<file path="config.mk">
export PLATFORM = ihp-sg13g2
export DESIGN_NAME = fetch_unit_flat
export DESIGN_NICKNAME = d
export VERILOG_FILES = /design/src/rtl/fetch_unit_pkg.sv /design/src/rtl/fetch_unit_if.sv /design/src/rtl/fetch_align.sv /design/src/rtl/fetch_unit.sv /design/src/flat_wrapper.sv
export SDC_FILE = /design/constraint.sdc
export NUM_CORES = 1
export LEC_CHECK = 0
export ABC_AREA = 1
export CORE_UTILIZATION = 60
export DETAILED_ROUTE_END_ITERATION = 8
export DONT_BUFFER_PORTS = 1
export PLACE_DENSITY_LB_ADDON = 0.12
export SETUP_SLACK_MARGIN = 0.05
export SLEW_MARGIN = 20
export SYNTH_ARGS = -nofsm -noshare
export SYNTH_HDL_FRONTEND = slang
export SYNTH_SLANG_ARGS = --single-unit
</file>
<file path="constraint.sdc">
create_clock -name clock_i -period 3.16 [get_ports clock_i]
set_input_delay 0.632 -clock clock_i [delete_from_list [all_inputs] [get_ports clock_i]]
set_output_delay 0.632 -clock clock_i [all_outputs]
set_load 0.02 [all_outputs]
</file>
<file path="src/rtl/fetch_unit_pkg.sv">
// Shared fetch definitions: bundle geometry, length encoding, line-offset bit
// positions and the sequencer state encoding.
package fetch_unit_pkg;

  localparam int instructionsPerBundle = 4;
  localparam int wordBits              = 32;
  localparam int bundleBits            = instructionsPerBundle * wordBits;
  localparam int lineBytesLog2         = 4;
  localparam int lineBytes             = 1 << lineBytesLog2;

  // Word offset within a 16-byte line lives in address bits [3:2]
  localparam int offsetLsb = 2;
  localparam int offsetMsb = 3;

  // bundleLen encodes (valid instruction count - 1)
  localparam logic [1:0] lenFull = 2'b11;

  typedef enum logic {
    REQ  = 1'b0,
    HOLD = 1'b1
  } fetchState_t;

  function automatic logic [2:0] lenToCount(input logic [1:0] len);
    return {1'b0, len} + 3'd1;
  endfunction

endpackage

</file>
<file path="src/rtl/fetch_unit_if.sv">
// Bus bundle between the fetch sequencer and its environment (core control,
// instruction cache and fetch queue). master = fetch unit side.
interface fetch_unit_if #(
  parameter int addressWidth            = 64,
  parameter int maxBundleSize           = 128,
  parameter int PidSize                 = 32,
  parameter int TidSize                 = 64,
  parameter int instructionCounterWidth = 64
);

  logic [PidSize-1:0]                 pid_i;
  logic [TidSize-1:0]                 tid_i;
  logic                               redirect_i;
  logic [addressWidth-1:0]            redirectAddress_i;
  logic                               queueFull_i;

  logic                               cacheReq_o;
  logic [addressWidth-1:0]            cacheAddress_o;
  logic                               cacheAck_i;
  logic [maxBundleSize-1:0]           cacheData_i;

  logic                               bundleWrite_o;
  logic [addressWidth-1:0]            bundleAddress_o;
  logic [1:0]                         bundleLen_o;
  logic [PidSize-1:0]                 bundlePid_o;
  logic [TidSize-1:0]                 bundleTid_o;
  logic [instructionCounterWidth-1:0] bundleStartMajId_o;
  logic [maxBundleSize-1:0]           bundle_o;

  modport master (
    input  pid_i, tid_i, redirect_i, redirectAddress_i, queueFull_i,
    input  cacheAck_i, cacheData_i,
    output cacheReq_o, cacheAddress_o,
    output bundleWrite_o, bundleAddress_o, bundleLen_o, bundlePid_o,
    output bundleTid_o, bundleStartMajId_o, bundle_o
  );

  modport slave (
    output pid_i, tid_i, redirect_i, redirectAddress_i, queueFull_i,
    output cacheAck_i, cacheData_i,
    input  cacheReq_o, cacheAddress_o,
    input  bundleWrite_o, bundleAddress_o, bundleLen_o, bundlePid_o,
    input  bundleTid_o, bundleStartMajId_o, bundle_o
  );

endinterface

</file>
<file path="src/rtl/fetch_align.sv">
// Drops the words ahead of the fetch offset, left-justifies the rest into
// slot 0 and zero-fills the tail; also produces the bundle length code.
module fetch_align
  import fetch_unit_pkg::*;
#(
  parameter int instructionWidth = 32,
  parameter int maxBundleSize    = 128
) (
  input  logic [maxBundleSize-1:0] line,
  input  logic [1:0]               offset,
  output logic [maxBundleSize-1:0] bundle,
  output logic [1:0]               len
);

  // Word 0 sits in the most significant bits, so a left shift moves
  // word <offset> into slot 0 and shifts zeros into the vacated slots.
  always_comb begin
    bundle = line << (int'(offset) * instructionWidth);
    len    = lenFull - offset;
  end

endmodule

</file>
<file path="src/rtl/fetch_unit.sv">
// Fetch sequencer: owns the PC and major-ID counter, issues one aligned line
// request at a time and turns each returned line into a tagged bundle.
//
//   state | meaning
//   REQ   | cache request asserted for the line containing PC
//   HOLD  | line captured in the bundle registers, waiting for queue space
module fetch_unit
  import fetch_unit_pkg::*;
#(
  parameter int                      addressWidth            = 64,
  parameter int                      instructionWidth        = 32,
  parameter int                      maxBundleSize           = 128,
  parameter int                      PidSize                 = 32,
  parameter int                      TidSize                 = 64,
  parameter int                      instructionCounterWidth = 64,
  parameter logic [addressWidth-1:0] resetVector             = '0
) (
  input logic          clock_i,
  input logic          reset_i,
  fetch_unit_if.master bus
);

  fetchState_t                        state, stateNext;
  logic [addressWidth-1:0]            pc, pcNext;
  logic [addressWidth-1:0]            alignedPc, nextLinePc;
  logic [instructionCounterWidth-1:0] majId, majIdNext;
  logic                               writeNext;
  logic                               captureEn;

  logic [maxBundleSize-1:0]           alignBundle;
  logic [1:0]                         alignLen;

  logic                               bundleWrite;
  logic [addressWidth-1:0]            bundleAddress;
  logic [1:0]                         bundleLen;
  logic [PidSize-1:0]                 bundlePid;
  logic [TidSize-1:0]                 bundleTid;
  logic [instructionCounterWidth-1:0] bundleStartMajId;
  logic [maxBundleSize-1:0]           bundleData;

  assign alignedPc  = {pc[addressWidth-1:lineBytesLog2], {lineBytesLog2{1'b0}}};
  assign nextLinePc = alignedPc + addressWidth'(lineBytes);

  fetch_align #(
    .instructionWidth (instructionWidth),
    .maxBundleSize    (maxBundleSize)
  ) u_align (
    .line   (bus.cacheData_i),
    .offset (pc[offsetMsb:offsetLsb]),
    .bundle (alignBundle),
    .len    (alignLen)
  );

  // PC is untouched while in HOLD, so alignLen still describes the held line
  // and serves the major-ID advance in both states.
  always_comb begin
    stateNext = state;
    pcNext    = pc;
    majIdNext = majId;
    writeNext = 1'b0;
    captureEn = 1'b0;

    if (bus.redirect_i) begin
      pcNext    = bus.redirectAddress_i;
      stateNext = REQ;
    end else begin
      case (state)
        REQ: begin
          if (bus.cacheAck_i) begin
            captureEn = 1'b1;
            if (bus.queueFull_i) begin
              stateNext = HOLD;
            end else begin
              writeNext = 1'b1;
              pcNext    = nextLinePc;
              majIdNext = majId + instructionCounterWidth'(lenToCount(alignLen));
            end
          end
        end
        HOLD: begin
          if (!bus.queueFull_i) begin
            writeNext = 1'b1;
            pcNext    = nextLinePc;
            majIdNext = majId + instructionCounterWidth'(lenToCount(alignLen));
            stateNext = REQ;
          end
        end
        default: stateNext = REQ;
      endcase
    end
  end

  always_ff @(posedge clock_i) begin
    if (!reset_i) begin
      state            <= REQ;
      pc               <= resetVector;
      majId            <= '0;
      bundleWrite      <= 1'b0;
      bundleAddress    <= '0;
      bundleLen        <= '0;
      bundlePid        <= '0;
      bundleTid        <= '0;
      bundleStartMajId <= '0;
      bundleData       <= '0;
    end else begin
      state       <= stateNext;
      pc          <= pcNext;
      majId       <= majIdNext;
      bundleWrite <= writeNext;
      // A stalled line parks in the output registers; the write pulse comes later
      if (captureEn) begin
        bundleAddress    <= pc;
        bundleLen        <= alignLen;
        bundlePid        <= bus.pid_i;
        bundleTid        <= bus.tid_i;
        bundleStartMajId <= majId;
        bundleData       <= alignBundle;
      end
    end
  end

  assign bus.cacheReq_o         = (state == REQ);
  assign bus.cacheAddress_o     = alignedPc;
  assign bus.bundleWrite_o      = bundleWrite;
  assign bus.bundleAddress_o    = bundleAddress;
  assign bus.bundleLen_o        = bundleLen;
  assign bus.bundlePid_o        = bundlePid;
  assign bus.bundleTid_o        = bundleTid;
  assign bus.bundleStartMajId_o = bundleStartMajId;
  assign bus.bundle_o           = bundleData;

endmodule

</file>
<file path="src/flat_wrapper.sv">
// flat-port wrapper written by rule: the top's interface ports become plain ports
module fetch_unit_flat import fetch_unit_pkg::*;
#(
  parameter int                      addressWidth            = 64,
  parameter int                      instructionWidth        = 32,
  parameter int                      maxBundleSize           = 128,
  parameter int                      PidSize                 = 32,
  parameter int                      TidSize                 = 64,
  parameter int                      instructionCounterWidth = 64,
  parameter logic [addressWidth-1:0] resetVector             = '0
)
  (clock_i, reset_i, bus_pid_i, bus_tid_i, bus_redirect_i, bus_redirectAddress_i, bus_queueFull_i, bus_cacheAck_i, bus_cacheData_i, bus_cacheReq_o, bus_cacheAddress_o, bus_bundleWrite_o, bus_bundleAddress_o, bus_bundleLen_o, bus_bundlePid_o, bus_bundleTid_o, bus_bundleStartMajId_o, bus_bundle_o);
  fetch_unit_if #(.addressWidth(addressWidth), .maxBundleSize(maxBundleSize), .PidSize(PidSize), .TidSize(TidSize), .instructionCounterWidth(instructionCounterWidth)) bus_i ();
  input logic clock_i;
  input logic reset_i;
  input wire logic [$bits(bus_i.pid_i)-1:0] bus_pid_i;
  input wire logic [$bits(bus_i.tid_i)-1:0] bus_tid_i;
  input wire logic [$bits(bus_i.redirect_i)-1:0] bus_redirect_i;
  input wire logic [$bits(bus_i.redirectAddress_i)-1:0] bus_redirectAddress_i;
  input wire logic [$bits(bus_i.queueFull_i)-1:0] bus_queueFull_i;
  input wire logic [$bits(bus_i.cacheAck_i)-1:0] bus_cacheAck_i;
  input wire logic [$bits(bus_i.cacheData_i)-1:0] bus_cacheData_i;
  output wire logic [$bits(bus_i.cacheReq_o)-1:0] bus_cacheReq_o;
  output wire logic [$bits(bus_i.cacheAddress_o)-1:0] bus_cacheAddress_o;
  output wire logic [$bits(bus_i.bundleWrite_o)-1:0] bus_bundleWrite_o;
  output wire logic [$bits(bus_i.bundleAddress_o)-1:0] bus_bundleAddress_o;
  output wire logic [$bits(bus_i.bundleLen_o)-1:0] bus_bundleLen_o;
  output wire logic [$bits(bus_i.bundlePid_o)-1:0] bus_bundlePid_o;
  output wire logic [$bits(bus_i.bundleTid_o)-1:0] bus_bundleTid_o;
  output wire logic [$bits(bus_i.bundleStartMajId_o)-1:0] bus_bundleStartMajId_o;
  output wire logic [$bits(bus_i.bundle_o)-1:0] bus_bundle_o;
  assign bus_i.pid_i = bus_pid_i;
  assign bus_i.tid_i = bus_tid_i;
  assign bus_i.redirect_i = bus_redirect_i;
  assign bus_i.redirectAddress_i = bus_redirectAddress_i;
  assign bus_i.queueFull_i = bus_queueFull_i;
  assign bus_i.cacheAck_i = bus_cacheAck_i;
  assign bus_i.cacheData_i = bus_cacheData_i;
  assign bus_cacheReq_o = bus_i.cacheReq_o;
  assign bus_cacheAddress_o = bus_i.cacheAddress_o;
  assign bus_bundleWrite_o = bus_i.bundleWrite_o;
  assign bus_bundleAddress_o = bus_i.bundleAddress_o;
  assign bus_bundleLen_o = bus_i.bundleLen_o;
  assign bus_bundlePid_o = bus_i.bundlePid_o;
  assign bus_bundleTid_o = bus_i.bundleTid_o;
  assign bus_bundleStartMajId_o = bus_i.bundleStartMajId_o;
  assign bus_bundle_o = bus_i.bundle_o;
  fetch_unit #(.addressWidth(addressWidth), .instructionWidth(instructionWidth), .maxBundleSize(maxBundleSize), .PidSize(PidSize), .TidSize(TidSize), .instructionCounterWidth(instructionCounterWidth), .resetVector(resetVector)) u_core (.clock_i(clock_i), .reset_i(reset_i), .bus(bus_i));
endmodule
</file>
<file path="ihp-sg13g2_excerpts/config.mk">
# Excerpt of ihp-sg13g2/config.mk
# The design's config.mk overrides what is set with ?=.
export DONT_USE_CELLS += \
sg13g2_lgcp_1 \
sg13g2_sighold \
sg13g2_slgcp_1 \
sg13g2_dfrbp_2
export MIN_ROUTING_LAYER    ?= Metal2
export MAX_ROUTING_LAYER    ?= Metal5
</file>
<file path="ihp-sg13g2_excerpts/tech.lef">
# Excerpt of ihp-sg13g2/lef/sg13g2_tech.lef
LAYER Metal2
  TYPE ROUTING ;
  DIRECTION VERTICAL ;
  PITCH 0.48 ;
  WIDTH 0.20 ;
END Metal2
LAYER Metal3
  TYPE ROUTING ;
  DIRECTION HORIZONTAL ;
  PITCH 0.42 ;
  WIDTH 0.20 ;
END Metal3
LAYER Metal4
  TYPE ROUTING ;
  DIRECTION VERTICAL ;
  PITCH 0.48 ;
  WIDTH 0.20 ;
END Metal4
LAYER Metal5
  TYPE ROUTING ;
  DIRECTION HORIZONTAL ;
  PITCH 0.42 ;
  WIDTH 0.20 ;
END Metal5
# Excerpt of ihp-sg13g2/lef/sg13g2_stdcell.lef
SITE CoreSite
  CLASS CORE ;
  SIZE 0.48 BY 3.78 ;
END CoreSite
</file>
<file path="ihp-sg13g2_excerpts/setRC.tcl">
# Excerpt of ihp-sg13g2/setRC.tcl
# Resistance in kohm and capacitance in pF, per um of wire. Final timing uses extracted values instead.
set_layer_rc -layer Metal2 -resistance 2.53519E-03 -capacitance 1.69121E-04
set_layer_rc -layer Metal3 -resistance 1.54329E-03 -capacitance 1.82832E-04
set_layer_rc -layer Metal4 -resistance 6.31424E-04 -capacitance 1.66454E-04
set_layer_rc -layer Metal5 -resistance 6.84051E-04 -capacitance 8.57431E-05
set_wire_rc -signal -resistance 2.07259E-03 -capacitance 1.73072E-04
set_wire_rc -clock -resistance 2.48603E-03 -capacitance 1.44812E-04
</file>
<file path="ihp-sg13g2_excerpts/cells.lib">
/* Parts of the Liberty data used for synthesis and timing (excerpt, values as in the source). It
   holds, for a selection of cell families, the type with the most total area after synthesis of the
   first run. Some cells of the worst setup path after layout of the first run are included. Some of
   that path's arcs have their delay table, in full. Further tables are examples, with their first
   few index points only. Everything else is left out. */
/* ihp-sg13g2/lib/sg13g2_stdcell_typ_1p20V_25C.lib */
library (sg13g2_stdcell_typ_1p20V_25C) {
  delay_model : table_lookup;
  capacitive_load_unit (1,pf);
  leakage_power_unit : "1pW";
  time_unit : "1ns";
  voltage_unit : "1V";
  nom_temperature : 25;
  nom_voltage : 1.2;
  operating_conditions (sg13g2_stdcell_typ_1p20V_25C) {
    process : 1;
    temperature : 25;
    voltage : 1.2;
  }
  power_lut_template (POWER_7x7ds1) {
    variable_1 : input_transition_time;
    variable_2 : total_output_net_capacitance;
  }
  lu_table_template (TIMING_DELAY_7x7ds1) {
    variable_1 : input_net_transition;
    variable_2 : total_output_net_capacitance;
  }
  power_lut_template (passive_POWER_7x1ds1) {
    variable_1 : input_transition_time;
  }
  cell (sg13g2_a21oi_1) {
    area : 9.072;
    cell_leakage_power : 114.477;
    pin (Y) {
      direction : "output";
      function : "!((A1*A2)+B1)";
      internal_power () {
        related_pin : "B1";
        rise_power (POWER_7x7ds1) {
          index_1 ("0.0186, 0.0966, 0.174");
          index_2 ("0.001, 0.0234");
          values ( \
            "0.00220478, 0.00264468", \
            "0.00214634, 0.00240001", \
            "0.00229774, 0.00232475" \
          );
        }
      }
    }
    pin (A1) {
      direction : "input";
      capacitance : 0.00301392;
      rise_capacitance : 0.00298592;
      fall_capacitance : 0.00304192;
    }
    pin (A2) {
      direction : "input";
      capacitance : 0.00304949;
      rise_capacitance : 0.00309582;
      fall_capacitance : 0.00300316;
    }
    pin (B1) {
      direction : "input";
      capacitance : 0.00287829;
      rise_capacitance : 0.0029488;
      fall_capacitance : 0.00280779;
    }
  }
  cell (sg13g2_buf_1) {
    area : 7.2576;
    cell_leakage_power : 110.317;
    pin (X) {
      direction : "output";
      function : "A";
    }
    pin (A) {
      direction : "input";
      capacitance : 0.00226339;
      rise_capacitance : 0.00229273;
      fall_capacitance : 0.00223405;
    }
  }
  cell (sg13g2_dfrbpq_1) {
    area : 48.9888;
    cell_leakage_power : 510.516;
    pin (Q) {
      direction : "output";
      function : "IQ";
    }
    pin (CLK) {
      direction : "input";
      capacitance : 0.00276968;
      rise_capacitance : 0.00296935;
      fall_capacitance : 0.00253673;
      internal_power () {
        rise_power (passive_POWER_7x1ds1) {
          index_1 ("0.0186, 0.0966, 0.174");
          values ( \
            "0.0110468, 0.0106605, 0.0106869" \
          );
        }
      }
    }
    pin (D) {
      direction : "input";
      capacitance : 0.00141962;
      rise_capacitance : 0.00140953;
      fall_capacitance : 0.00142972;
    }
    pin (RESET_B) {
      direction : "input";
      capacitance : 0.00508666;
      rise_capacitance : 0.00509659;
      fall_capacitance : 0.00507838;
    }
    ff (IQ,IQN) {
      clear : "RESET_B'";
      clocked_on : "CLK";
      next_state : "D";
    }
  }
  cell (sg13g2_inv_1) {
    area : 5.4432;
    cell_leakage_power : 63.0032;
    pin (Y) {
      direction : "output";
      function : "!(A)";
    }
    pin (A) {
      direction : "input";
      capacitance : 0.00286745;
      rise_capacitance : 0.0029192;
      fall_capacitance : 0.00281571;
    }
  }
  cell (sg13g2_nand2_2) {
    area : 10.8864;
    pin (Y) {
      direction : "output";
      function : "!(A*B)";
      timing () {
        related_pin : "B";
        timing_sense : negative_unate;
        timing_type : combinational;
        cell_fall (TIMING_DELAY_7x7ds1) {
          index_1 ("0.0186, 0.0966, 0.174, 0.3294, 0.6408, 1.263, 2.5074");
          index_2 ("0.001, 0.0468, 0.078, 0.1296, 0.216, 0.36, 0.6");
          values ( \
            "0.0335398, 0.133185, 0.199677, 0.309473, 0.493418, 0.799786, 1.31017", \
            "0.0573555, 0.170153, 0.237361, 0.347459, 0.53152, 0.838136, 1.34871", \
            "0.0707263, 0.201703, 0.271956, 0.383336, 0.567648, 0.874229, 1.38559", \
            "0.0874377, 0.253501, 0.332187, 0.450887, 0.638709, 0.946017, 1.45676", \
            "0.109149, 0.33448, 0.431088, 0.567201, 0.771483, 1.08904, 1.60204", \
            "0.141235, 0.454795, 0.580609, 0.752435, 0.993675, 1.34648, 1.8855", \
            "0.190172, 0.620193, 0.797667, 1.02807, 1.33693, 1.76615, 2.37824" \
          );
        }
      }
    }
    pin (A) {
      direction : "input";
      capacitance : 0.00559162;
      rise_capacitance : 0.00568422;
      fall_capacitance : 0.00549903;
    }
    pin (B) {
      direction : "input";
      capacitance : 0.00571313;
      rise_capacitance : 0.00595231;
      fall_capacitance : 0.00547395;
    }
  }
  cell (sg13g2_nor2_2) {
    area : 10.8864;
    pin (Y) {
      direction : "output";
      function : "!(A+B)";
      timing () {
        related_pin : "A";
        timing_sense : negative_unate;
        timing_type : combinational;
        cell_rise (TIMING_DELAY_7x7ds1) {
          index_1 ("0.0186, 0.0966, 0.174, 0.3294, 0.6408, 1.263, 2.5074");
          index_2 ("0.001, 0.0234, 0.039, 0.0648, 0.108, 0.18, 0.3");
          values ( \
            "0.0393946, 0.106203, 0.15156, 0.226241, 0.351065, 0.55913, 0.905332", \
            "0.0627281, 0.136898, 0.183051, 0.258155, 0.383367, 0.591488, 0.938075", \
            "0.0745904, 0.16073, 0.209575, 0.286174, 0.411712, 0.620061, 0.966714", \
            "0.0886413, 0.198483, 0.254663, 0.338018, 0.468399, 0.678387, 1.02547", \
            "0.103554, 0.253653, 0.325128, 0.424193, 0.570256, 0.792368, 1.14477", \
            "0.12346, 0.326083, 0.422011, 0.551189, 0.728166, 0.984079, 1.36435", \
            "0.151259, 0.4223, 0.551574, 0.725507, 0.961217, 1.27751, 1.72753" \
          );
        }
      }
    }
    pin (A) {
      direction : "input";
      capacitance : 0.00580332;
      rise_capacitance : 0.0057576;
      fall_capacitance : 0.00584904;
    }
    pin (B) {
      direction : "input";
      capacitance : 0.00560432;
      rise_capacitance : 0.00575112;
      fall_capacitance : 0.00545751;
    }
  }
  cell (sg13g2_o21ai_1) {
    area : 9.072;
    cell_leakage_power : 126.64;
    pin (Y) {
      direction : "output";
      function : "!((A1+A2)*B1)";
    }
    pin (A1) {
      direction : "input";
      capacitance : 0.00337155;
      rise_capacitance : 0.00346418;
      fall_capacitance : 0.00327892;
    }
    pin (A2) {
      direction : "input";
      capacitance : 0.0033406;
      rise_capacitance : 0.00352754;
      fall_capacitance : 0.00315366;
    }
    pin (B1) {
      direction : "input";
      capacitance : 0.00320963;
      rise_capacitance : 0.00329962;
      fall_capacitance : 0.00311964;
    }
  }
}
</file>
Yosys cells after proc, flatten, opt, wreduce, memory -nomap -nowiden
Index checks and enable logic that the tools add are counted.

Register bits after elaboration: 484. Bits of input ports: 293. Output and inout bits: 420. Logic and storage cells: 38.

$add $sub $neg: 4. Equality and inequality tests: 2. Shifts and indexed selects: 1. Multiplexer cells: 16. Bitwise logic cells: 3. Reductions and logical operators: 2.

Operator list (count): $mux 64 (5); $pmux 64 s2 (2); $shl 128x7->128 (1); $add 64x3->64 (1); $add 64x5->64 const B (1); $mux 1 (7); $pmux 1 s2 (2); $add 2x1->3 const B (1); $ne 3x3->1 const B (1); $not 1->1 (3); $ne 2x2->1 const B (1); $reduce_and 2->1 (1); $reduce_or 2->1 (1); $sub 2x2->2 const A (1).

Logic depth before layout (Yosys ltp)
Gate-level depths: netlist of the first run.

Depth after elaboration: 6. Mapped depth: 23. Depth with buffers taken out: 22.

By module
A second synthesis of the first run with hierarchy kept.

Cell total of the unflattened synthesis: 3162. Area, all modules: 46443.1 µm².

Modules (own cells, without submodules): fetch_unit (times used 1, cells an instance 2605, area an instance 40813.0 µm², seq. area each 23710.6 µm²); fetch_align (times used 1, cells an instance 557, area an instance 5630.1 µm², seq. area each 0.0 µm²).

Worst setup path before layout of the first run
No wires, ideal clock.

Kind: input to register. From: input bus_redirect_i. To: register u_core.majId[62]. Library setup time: 0.119 ns. Arrival time: 2.410 ns. Data required time: 3.041 ns. Path slack: 0.631 ns. Stages on the path: 22. Path buffers: 6. Path through: buf_2 -> inv_2 -> nand2_2 -> buf_8 -> nor2_2 -> nand2_2 -> inv_4 -> nand3_1 -> buf_4 -> nor3_2 -> nand4_1 -> buf_4 -> nor3_2 -> nand4_1 -> buf_4 -> nor3_2 -> nand2_2 -> nor2b_2 -> buf_8 -> nand2_2 -> nor2_1 -> nor2_2.

Longest elaborated chain between the ends: 2.

RTL lines: from (decl) (line flat_wrapper.sv:18) `input wire logic [$bits(bus_i.redirect_i)-1:0] bus_redirect_i;`; $not 1->1 (no line); $reduce_and 2->1 (no line); to (signal assigned) (line fetch_unit.sv:108) `majId <= majIdNext;`; to (decl) (line fetch_unit.sv:26) `logic [instructionCounterWidth-1:0] majId, majIdNext;`.

No other way between the ends. A chain may end at the register's enable or synchronous reset.

Worst setup path after layout of the first run
From: register u_core.state. To: register u_core.majId[62].

Longest elaborated chain between the ends: 3. Elaborated cells between the ends (all ways): 4. Those cells by class: eq/ne (1); mux (1); bitwise (1); reduce/logical (1).

RTL lines: from (decl) (line fetch_unit.sv:23) `fetchState_t state, stateNext;`; from (signal assigned) (line fetch_unit.sv:106) `state <= stateNext;`; $not 1->1 (line fetch_unit.sv:67) `case (state)`; $ne 2x2->1 (no line); $reduce_and 2->1 (no line).

Several ways; a longest one is shown, not always the timed one.

The excerpt's cells in the synthesized netlist of the first run
Instances and area: dfrbpq_1 (count 484, area 23710.6 µm²); a21oi_1 (count 453, area 4109.6 µm²); o21ai_1 (count 432, area 3919.1 µm²); buf_1 (count 281, area 2039.4 µm²); inv_1 (count 327, area 1779.9 µm²); nand2_2 (count 11, area 119.8 µm²); nor2_2 (count 9, area 98.0 µm²); types not in the excerpt (26) (count 847, area 7503.6 µm²); total (count 2844, area 43279.9 µm²).

Slew, load and delay along the final worst setup path of the first run
With extracted wires. A load is pins plus wire; the timer also models wire resistance, so a delay can differ from the table's value at that load.

Kind: register to register. Launch clock arrival: 0.4024 ns.

Arc by arc: dfrbpq_1 (pins CLK to Q, transitions rise to rise, input wire delay 0.0000 ns, input slew 0.0243 ns, load capacitance 0.0163 pF, arc delay 0.2034 ns, arrival at the output 0.6059 ns); nor2_2 (pins A to Y, transitions rise to fall, input wire delay 0.0002 ns, input slew 0.0741 ns, load capacitance 0.0106 pF, arc delay 0.0581 ns, arrival at the output 0.6642 ns); nor2_2 (pins B to Y, transitions fall to rise, input wire delay 0.0001 ns, input slew 0.0368 ns, load capacitance 0.0199 pF, arc delay 0.0960 ns, arrival at the output 0.7603 ns); nand2_2 (pins A to Y, transitions rise to fall, input wire delay 0.0002 ns, input slew 0.0986 ns, load capacitance 0.0408 pF, arc delay 0.1535 ns, arrival at the output 0.9140 ns); nor2_2 (pins A to Y, transitions fall to rise, input wire delay 0.0023 ns, input slew 0.1414 ns, load capacitance 0.0205 pF, arc delay 0.1400 ns, arrival at the output 1.0563 ns); nand2_2 (pins B to Y, transitions rise to fall, input wire delay 0.0004 ns, input slew 0.1102 ns, load capacitance 0.0250 pF, arc delay 0.1202 ns, arrival at the output 1.1769 ns); inv_4 (pins A to Y, transitions fall to rise, input wire delay 0.0003 ns, input slew 0.0935 ns, load capacitance 0.0208 pF, arc delay 0.0507 ns, arrival at the output 1.2278 ns); nand3_1 (pins A to Y, transitions rise to fall, input wire delay 0.0002 ns, input slew 0.0400 ns, load capacitance 0.0202 pF, arc delay 0.1702 ns, arrival at the output 1.3982 ns); nor3_2 (pins C to Y, transitions fall to rise, input wire delay 0.0002 ns, input slew 0.1921 ns, load capacitance 0.0241 pF, arc delay 0.2038 ns, arrival at the output 1.6022 ns); nand4_1 (pins A to Y, transitions rise to fall, input wire delay 0.0004 ns, input slew 0.1968 ns, load capacitance 0.0238 pF, arc delay 0.3144 ns, arrival at the output 1.9170 ns); nor3_2 (pins C to Y, transitions fall to rise, input wire delay 0.0006 ns, input slew 0.2949 ns, load capacitance 0.0186 pF, arc delay 0.1990 ns, arrival at the output 2.1166 ns); nand4_1 (pins A to Y, transitions rise to fall, input wire delay 0.0004 ns, input slew 0.1799 ns, load capacitance 0.0278 pF, arc delay 0.3394 ns, arrival at the output 2.4564 ns); nor3_2 (pins C to Y, transitions fall to rise, input wire delay 0.0004 ns, input slew 0.3321 ns, load capacitance 0.0148 pF, arc delay 0.1851 ns, arrival at the output 2.6419 ns); nand2_2 (pins A to Y, transitions rise to fall, input wire delay 0.0002 ns, input slew 0.1632 ns, load capacitance 0.0166 pF, arc delay 0.1070 ns, arrival at the output 2.7491 ns); nor2b_2 (pins A to Y, transitions fall to rise, input wire delay 0.0002 ns, input slew 0.0814 ns, load capacitance 0.0238 pF, arc delay 0.1209 ns, arrival at the output 2.8702 ns); nand2_2 (pins A to Y, transitions rise to fall, input wire delay 0.0003 ns, input slew 0.1193 ns, load capacitance 0.0095 pF, arc delay 0.0759 ns, arrival at the output 2.9464 ns); nand2_2 (pins A to Y, transitions fall to rise, input wire delay 0.0001 ns, input slew 0.0585 ns, load capacitance 0.0066 pF, arc delay 0.0396 ns, arrival at the output 2.9861 ns); nand2_2 (pins A to Y, transitions rise to fall, input wire delay 0.0001 ns, input slew 0.0411 ns, load capacitance 0.0065 pF, arc delay 0.0465 ns, arrival at the output 3.0326 ns); nor2_2 (pins B to Y, transitions fall to rise, input wire delay 0.0001 ns, input slew 0.0495 ns, load capacitance 0.0028 pF, arc delay 0.0451 ns, arrival at the output 3.0778 ns).

Arrival time: 3.0778 ns. Data required time: 3.4454 ns. Path slack: 0.3675 ns.

==> metrics, run 1 <==
part of the Yosys area used for sequential elements 0.5478; cell depth of the worst flop-to-flop path 18; placed wire-length estimate after detailed placement ~87000 um; number of max-cap violations 0; run status finished, violations left; maximum VDD drop 6.962 mV; count of distinct cell types in the synthesized netlist 33; failing checks fanout limit; most area-hungry cell type in the Yosys netlist dfrbpq_1; Die X 303.6 um; Crit path largest cell delay 0.34 ns; worst relative slew slack 0.8452; Worst setup EP type register; Crit-path slowest cell nand4_1; startpoint types register; smallest hold slack 0.2833 ns; power consumption about 15 mW; CTS tree built; antenna violations before repair 0; effective utilization at floorplan 0.6097; Antenna Nets Post-Route 0; family with the most delay on the worst path simple AND/OR/NAND/NOR gates; number of I/O port buffers 0; number of buffers inserted during clock tree synthesis 78; Pwr Density a little over 300 nW/um^2; pins over their fanout limit 1; global-route wire length before repair 157900 um; Crit Reg-Reg Endpoint u_core.majId[62]; final estimated routing congestion in global placement 0.6319; cell with the most instances after synthesis dfrbpq_1; tap cells 0; crit share post-route 0.8837; overall overflow remaining after global route 0; Post-Syn Area per Cell between 15 and 20 um^2; setup repair after global routing missed its margin no; initial drt markers 1561; Pre-antenna DRT Iters 5; final-stage net count 3629; CORE AREA 71000 um^2; classification of the worst-slack hold path register to register; gate count of the mapped netlist 2844; clock root cell buf_8; Filler cells 3381; largest fanout on the critical path 5; most common flop cell mapped by yosys dfrbpq_1; pin count of the biggest net entering global routing around 280; post-layout utilization of the core 0.7024; average wire length per cell after detail routing 32.39 um; Post-CTS Setup Bufs 0; minimum clock period after layout 2.792 ns; register area 23710 um^2; DRC violation count after routing 0; std cell rows 70; slew at the pin with the worst max-slew slack around 0.39 ns; worst flop-to-flop path startpoint u_core.state; number of levels the H-tree was split into 4; pins over their slew limit 0; worst-case register-to-register setup slack 0.37 ns; dominant cell type by count on the critical path nand2_2; number of global-route vias before repair 20380; main area contributors after synthesis dfrbpq_1 (55%), a21oi_1 (9.5%), o21ai_1 (9.1%); Multi-input gate area 15470 um^2; area share of the largest cell type after synthesis 0.5478; buffering stage count on the worst path with inverters included 1; CTS sink cnt a little under 500; number of inserted diodes 0; static leakage approximately 1600 nW; die outline height 303.6 um; post-cts gate resize count 0; Post-synth top cells dfrbpq_1 (484), a21oi_1 (453), o21ai_1 (432), inv_1 (327), buf_1 (281); FF+latch count, synth 484; later-pin clock latency in the skew report 0.41 ns; arrival time of data at the critical path endpoint 3.08 ns; hold buffers post-CTS 0; clock tree skew after final layout 0.008631 ns; share of final-layout standard cells stronger than drive strength 1 0.03865; required time at the worst-slack endpoint 3.45 ns; total number of vias 21080; accumulated negative setup slack 0 ns; area enclosed by the die boundary 92170 um^2; Ys Warns 1; Crit. Startpoint u_core.state; Critical path destination u_core.majId[62]; class of the most critical setup path register to register; num ports slightly above 700; GRT Util Overall 0.1475; netlist area before placement ~43000 um^2; Area Growth Syn to Fin 15.20%; Routed Wire Length 108100 um; Crit. path cell count 18; cells along the critical path nor2_2 -> nor2_2 -> nand2_2 -> nor2_2 -> nand2_2 -> inv_4 -> nand3_1 -> nor3_2 -> nand4_1 -> nor3_2 -> nand4_1 -> nor3_2 -> nand2_2 -> nor2b_2 -> nand2_2 -> nand2_2 -> nand2_2 -> nor2_2; final hold vios 0; final setup violation count 0; number of buffers between clock root and the deepest sink 3; clock transition at the register clock pins on the worst setup and hold paths after CTS roughly 0.02 ns; Fmax between 0.3 and 0.4 GHz; detailed-route vias per instance 6.315
## kinds of logic (layout without fill, tap and decap cells)
logic type             Yosys count  count (layout)  share of synthesized area
AO/OA/AOI/OAI                 1016            1016                     0.2193
XOR/XNOR                         7               7                   0.002348
buffers and inverters          632             640                    0.09458
flip-flops                     484             484                     0.5478
other                            2             488                  0.0003354
AND/OR/NAND/NOR                703             703                     0.1356
## registers in the layout, indices dropped and copies added, names as in the netlist
register and count:
u_core.majId 64, u_core.bus.bundleAddress_o 64, u_core.pc 64, u_core.bus.bundleWrite_o 1, u_core.bus.bundleLen_o 2, u_core.bus.bundle_o 128, u_core.bus.bundleTid_o 64, u_core.bus.bundleStartMajId_o 64
u_core.bus.bundlePid_o 32, u_core.state 1
## power by group
group | switching [mW] | internal, mW
clock network | 1.86 | 3.70
registers | 0.395 | 8.68
logic | 0.495 | 0.216
total | 2.75 | 12.6
## area by class of cell
type / count / area share
inverters: 334 / 0.03679
tie cells: 488 / 0.07103
repair buffers: 224 / 0.03307
multi-input cells: 1726 / 0.3102
clock buffers: 81 / 0.07325
clock inverters: 1 / 0.0002183
flip-flops and latches: 484 / 0.4755
## worst min-delay path by stage
stage / depth (start not counted) / from / to / slack, ns
2_1_floorplan: 1 / u_core.majId[63] / u_core.majId[63] / 0.26
3_3_place_gp: 1 / u_core.majId[63] / u_core.majId[63] / 0.28
3_5_place_dp: 1 / u_core.majId[63] / u_core.majId[63] / 0.28
4_1_cts: 2 / bus_tid_i[10] / u_core.bus.bundleTid_o[10] / 0.28
5_1_grt: 2 / bus_pid_i[2] / u_core.bus.bundlePid_o[2] / 0.28
6_report: 1 / u_core.majId[63] / u_core.majId[63] / 0.28
## layout by cell type (no fill, tap or decap), types with 6 or more instances in the layout
master,Yosys,final
nand2_1,224,224
nand2_2,11,11
dfrbpq_1,484,484
a21o_1,7,7
tiehi,1,484
nor4_1,13,13
a221oi_1,7,7
inv_1,327,327
buf_1,281,219
nand2b_1,43,43
nor2_1,182,182
o21ai_1,432,432
a21oi_1,453,453
nor3_1,77,77
nor3_2,12,12
nand4_1,22,22
a22oi_1,116,116
xnor2_1,7,7
nand3b_1,7,7
nor2b_1,35,35
buf_16,0,80
nand3_1,57,57
and2_1,6,6
inv_2,6,6
nor2_2,9,9
## through the flow
stage / instance area, um^2 / cells / worst slack (ns)
floorplan: 46810 / 3330 / 0.6306
global placement: 46180 / 3253 / 0.1057
detailed placement: 46180 / 3253 / 0.01890
CTS: 49840 / 3335 / 0.3472
global route: 49870 / 3338 / 0.07511
finish: 49870 / 3338 / 0.3675
## metal layers
metal,GRT usage,vias up,wire (um)
Metal5,0,-,29
Metal4,0.01083,12,6195
Metal3,0.2350,816,48540
Metal2,0.3572,9893,53360
Metal1,-,10360,-
Note: power is estimated with default switching activity, not from simulation.
==> run 2, diff against run 1 <==
Settings changed: CORE_UTILIZATION 60 to 56.
Clock period 3.16 ns to 2.5 ns, I/O delays scaled along.
==> run 2 against run 1 <==
Against the previous run:
- the run still ends with fanout limit unresolved
- largest power group unchanged
- design area up 1.9%
- via count up 1.5%
- routed wire length up 0.26%
- clock power up 27%
- register-to-register slack worse by 0.30 ns
==> metrics, run 2 (synthesis results as in run 1) <==
pins over their slew limit 0; GRT Util Overall 0.1392; Metal2 routed wirelength after detailed routing 53350 um; pins over their fanout limit 1; clock network fraction of design power 0.362; clock tree skew after final layout 0.008085 ns; Worst setup EP type register; Crit path largest cell delay 0.23 ns; highest signal layer in the routed design Metal5; pin count of the biggest net entering global routing 284; number of I/O port buffers 0; startpoint types register; relative contribution of combinational cells to total power 0.048; crit share post-route 0.9719; Final Non-Filler Cells 3440; area enclosed by the die boundary 97980 um^2; std cell rows 73; Die X 313.0 um; final setup violation count 0; tap cells 0; Switch Pwr 3.455 mW; antenna violations before repair 0; die outline height between 300 and 400 um; clock root cell buf_16; total number of vias about 21000; arrival time of data at the critical path endpoint approximately 2.6 ns; num ports 713; design area 50800 um^2; initial drt markers between 1500 and 2000; setup repair after global routing missed its margin yes; worst relative slew slack 0.7611; Area Growth Syn to Fin 17.37%; overall overflow remaining after global route 0; largest fanout on the critical path 5; static leakage 1869 nW; sequential fraction of design power 0.590; effective utilization at floorplan 0.5654; number of flip-flops under the largest register name 128; number of max-cap violations 0; Antenna Nets Post-Route 0; final-stage net count 3731; placed wire-length estimate after detailed placement a little under 90000 um; Pwr Density 382.8 nW/um^2; number of global-route vias before repair roughly 21000; dominant cell type by count on the critical path nor3_2; slew at the pin with the worst max-slew slack 0.5991 ns; failing checks fanout limit; switching part of the total power 0.1776; share of final-layout standard cells stronger than drive strength 1 0.04797; area after detailed placement 46940 um^2; Cells after DPL around 3300; run status finished, violations left; internal power ~16 mW; Routed Wire Length 108400 um; Crit-path slowest cell dfrbpq_2; cells along the critical path nand2_2 -> nor3_2 -> nand4_1 -> buf_2 -> nor3_2 -> nand4_1 -> nor3_2 -> nand4_1 -> nor3_2 -> nand3_1 -> nor3_2 -> buf_1 -> nand3b_1 -> o21ai_1; accumulated negative setup slack 0 ns; clock transition at the register clock pins on the worst setup and hold paths after CTS 0.03 ns; final estimated routing congestion in global placement between 0.6 and 0.7; CTS tree built; power consumption 19.45 mW; Metal4 wire length about 6000 um; maximum VDD drop roughly 7.4 mV; final hold vios 0; minimum clock period after layout 2.430 ns; average wire length per cell after detail routing 31.51 um; CORE AREA 76560 um^2; global-route wire length before repair 158200 um; most frequent cells in the layout tiehi (484), dfrbpq_1 (480), a21oi_1 (453), o21ai_1 (432), inv_1 (326); number of inserted diodes 0; number of levels the H-tree was split into 4; later-pin clock latency in the skew report 0.32 ns; number of buffers between clock root and the deepest sink 3; classification of the worst-slack hold path primary input to register; CTS sink cnt 484; DRC violation count after routing 0; number of buffers inserted during clock tree synthesis 78; Pre-antenna DRT Iters 5; class of the most critical setup path register to register; hold buffers post-CTS 0; detailed-route vias per instance 6.217; required time at the worst-slack endpoint 2.69 ns; most common cell after layout, fill and taps aside tiehi; Fmax slightly above 0.4 GHz; Metal3 WL post-DR 48970 um
-- run 2: cell types whose count changed in the layout (fill, tap and decap cells not counted), moves of 2 or more --
cell | previous run | this run
buf_2 | 4 | 23
buf_1 | 219 | 294
buf_8 | 2 | 7
nor2_1 | 182 | 180
nor2_2 | 9 | 11
dfrbpq_2 | 0 | 4
dfrbpq_1 | 484 | 480
buf_4 | 0 | 2
-- run 2: through the flow --
stage / hold slack (ns) / util / worst slack (ns)
final: 0.2849 / 0.6636 / 0.07028
after global routing: 0.2292 / 0.6636 / -0.03050
after CTS: 0.2135 / 0.6613 / 0.07152
after detailed placement: 0.2865 / 0.6132 / -0.04151
after global placement: 0.2777 / 0.6125 / 0.03156
after floorplan: 0.2623 / - / 0.1026
-- run 2: area by class of cell --
| type | count | area, um^2 |
|---|---|---|
| clock inverter | 1 | 10.89 |
| sequential | 484 | 23720 |
| timing repair buffer | 326 | 2537 |
| clock buffer | 81 | 3674 |
| tie | 488 | 3542 |
| multi-input combinational | 1726 | 15480 |
| inverter | 334 | 1836 |
| fill | 3802 | 25760 |
-- run 2: power groups by stage --
stage          Combinational (mW)  Clock, mW  Sequential, mW
3_5_place_dp                0.899          0            11.6
3_3_place_gp                0.874          0            11.5
2_1_floorplan               0.755          0            11.4
5_1_grt                      1.07       7.38            11.5
6_report                    0.938       7.04            11.5
4_1_cts                     0.907       7.08            11.5
-- run 2: worst paths after layout --
path	start	endpoint	slack, ns	depth (start not counted)
max reg2reg	u_core.pc[5]	u_core.pc[54]	0.07	14
max	u_core.pc[5]	u_core.pc[54]	0.07	14
min reg2reg	u_core.majId[0]	u_core.majId[0]	0.30	2
min	bus_tid_i[37]	u_core.bus.bundleTid_o[37]	0.28	2
-- run 2: worst max-delay path: cells and delay by family (launching register included) --
kind	cells	cell delay [ns]
flip-flops	1	0.23
AO/OA/AOI/OAI	1	0.04
AND/OR/NAND/NOR	11	1.80
buffers and inverters	2	0.23
-- run 2: layer usage --
layer	vias to the layer above	track usage
Metal1	10600	-
Metal2	10000	0.3331
Metal5	-	0
Metal4	19	0.007579
Metal3	763	0.2266
-- run 2: what timing repair did --
item / in CTS / in global routing
endpoints found under the setup margin: 0 / 20
setup buffers: 0 / 20
gates resized for setup: 0 / 9
==> run 3, diff against run 2 <==
Settings changed: ABC_AREA 1 to unset.
==> run 3 against run 2 <==
Against the previous run:
- the flow still finishes with violations (fanout limit)
- flip-flop and latch count stayed put
- register-to-register slack improved by 0.40 ns
- clock skew up 0.0019 ns
==> metrics, run 3 <==
Area Growth Syn to Fin 14.98%; share of final-layout standard cells stronger than drive strength 1 0.03630; crit share post-route 0.8133; final-stage net count 3487; final estimated routing congestion in global placement 0.6330; most common flop cell mapped by yosys dfrbpq_1; worst-case register-to-register setup slack 0.47 ns; Crit path largest cell delay 0.39 ns; global-route wire length before repair 159400 um; Post-synth top cells nand2_1 (560), dfrbpq_1 (484), a21oi_1 (413), buf_1 (307), nor2_1 (216); gate count of the mapped netlist 2700; post-placement worst setup slack slightly below 0.5 ns; netlist area before placement 43710 um^2; run status finished, violations left; Die X about 310 um; number of levels the H-tree was split into 4; hold buffers post-CTS 0; clock root cell buf_16; switching part of the total power 0.1713; Crit. Startpoint u_core.pc[4]; final hold vios 0; GRT Util Overall 0.1432; internal power 15.81 mW; crit path setup slack, layout around 0.47 ns; detailed-route vias per instance between 6 and 7; post-layout utilization of the core 0.6531; area enclosed by the die boundary 98840 um^2; Crit. path cell count 7; largest fanout on the critical path 8; number of buffers inserted during clock tree synthesis slightly below 80; Pwr Density between 300 and 400 nW/um^2; Pre-antenna DRT Iters 5; number of global-route vias before repair 19400; clock transition at the register clock pins on the worst setup and hold paths after CTS ~0.020 ns; setup repair after global routing missed its margin no; area share of the largest cell type after synthesis 0.5424; std cell rows 73; minimum clock period after layout 2.033 ns; final setup violation count 0; Crit-path slowest cell nand4_1; Post-Syn Area per Cell 16.19 um^2; number of buffers between clock root and the deepest sink 3; buffering stage count on the worst path with inverters included 1; cell with the most instances after synthesis nand2_1; average wire length per cell after detail routing 34.98 um; count of distinct cell types in the synthesized netlist 34; sequential fraction of design power 0.587; Routed Wire Length 111800 um; most area-hungry cell type in the Yosys netlist dfrbpq_1; startpoint types register; number of max-cap violations 0; worst flop-to-flop path startpoint u_core.pc[4]; Crit Reg-Reg Endpoint u_core.pc[46]; class of the most critical setup path register to register; CTS tree built; maximum VDD drop 14.88 mV; power consumption 19.08 mW; DRC violation count after routing 0; pins over their slew limit 0; post-cts gate resize count 0; worst relative slew slack 0.8437; relative contribution of combinational cells to total power 0.043; number of inserted diodes 0; required time at the worst-slack endpoint 2.69 ns; Post-CTS Setup Bufs 0; main area contributors after synthesis dfrbpq_1 (54%), nand2_1 (9.3%), a21oi_1 (8.6%); total number of vias 19880; FF+latch count, synth 484; number of flip-flops under the largest register name ~130; family with the most delay on the worst path simple AND/OR/NAND/NOR gates; num ports 713; cells along the critical path nand4_1 -> or4_1 -> nor3_1 -> buf_1 -> nand4_1 -> xor2_1 -> a21oi_1; static leakage 1915 nW; die outline height 314.4 um; clock tree skew after final layout 0.009979 ns; Fmax about 0.49 GHz; cell depth of the worst flop-to-flop path 7; Ys Warns 1; effective utilization at floorplan 0.5680; Switch Pwr 3.269 mW; part of the Yosys area used for sequential elements 0.5424; number of I/O port buffers 0; initial drt markers 1403; Worst setup EP type register; dominant cell type by count on the critical path nand4_1; placed wire-length estimate after detailed placement 93450 um; tap cells 0; clock network fraction of design power 0.370; slew at the pin with the worst max-slew slack between 0.3 and 0.4 ns; later-pin clock latency in the skew report 0.32 ns; arrival time of data at the critical path endpoint roughly 2.2 ns; Antenna Nets Post-Route 0; failing checks fanout limit; accumulated negative setup slack 0 ns; CORE AREA 76950 um^2; Filler cells 3828; most frequent cells in the layout nand2_1 (560), dfrbpq_1 (484), tiehi (484), a21oi_1 (413), buf_1 (263); antenna violations before repair 0; pins over their fanout limit 1; CTS sink cnt around 480; Hold Path Depth 1; overall overflow remaining after global route 0; classification of the worst-slack hold path primary input to register; pin count of the biggest net entering global routing 64; Critical path destination u_core.pc[46]; most common cell after layout, fill and taps aside nand2_1
## run 3: logic make-up after synthesis
family                    Yosys count  synth area share
DFF                               484            0.5424
buffers and inverters             388           0.06866
other                               2         0.0003321
and+or+nand+nor                  1102            0.2054
xor gates and xnor gates          107           0.03553
AOI/OAI and AO/OA                 552            0.1207
muxes                              65           0.02698
## run 3: stage by stage
step	instance area [um^2]	instances	hold slack (ns)
floorplan	47240	3186	0.2712
global placement	46570	3113	0.2858
detailed placement	46580	3114	0.3012
CTS	50260	3196	0.2174
global route	50260	3196	0.2265
finish	50260	3196	0.2761
## run 3: worst min path at each step
stage | start | end | slack (ns)
after global placement | u_core.pc[0] | u_core.bus.bundleAddress_o[0] | 0.29
after floorplan | u_core.pc[0] | u_core.bus.bundleAddress_o[0] | 0.27
after detailed placement | u_core.pc[1] | u_core.bus.bundleAddress_o[1] | 0.30
after CTS | bus_tid_i[17] | u_core.bus.bundleTid_o[17] | 0.22
final | bus_redirect_i | u_core.state | 0.28
after global routing | bus_tid_i[33] | u_core.bus.bundleTid_o[33] | 0.23
## run 3: area by class of cell
cell class,count,area [um^2],share of cell area
sequential,484,23710,0.4718
multi-input combinational,1826,16990,0.3380
timing repair buffer,288,2185,0.04346
inverter,28,152.4,0.003032
clock inverter,1,10.89,0.0002166
tie,488,3542,0.07047
clock buffer,81,3674,0.07310
## run 3: power by group through the flow
stage	sequential, mW	combinational, mW	clock [mW]
CTS	11.2	0.793	7.09
floorplan	11.1	0.695	0
detailed placement	11.3	0.788	0
global route	11.2	0.918	7.38
global placement	11.3	0.768	0
finish	11.2	0.816	7.06
## run 3: layer usage
layer | wire length [um] | GRT usage
Metal5 | 142 | 0.0002794
Metal4 | 6592 | 0.01415
Metal3 | 52150 | 0.2351
Metal2 | 52900 | 0.3333
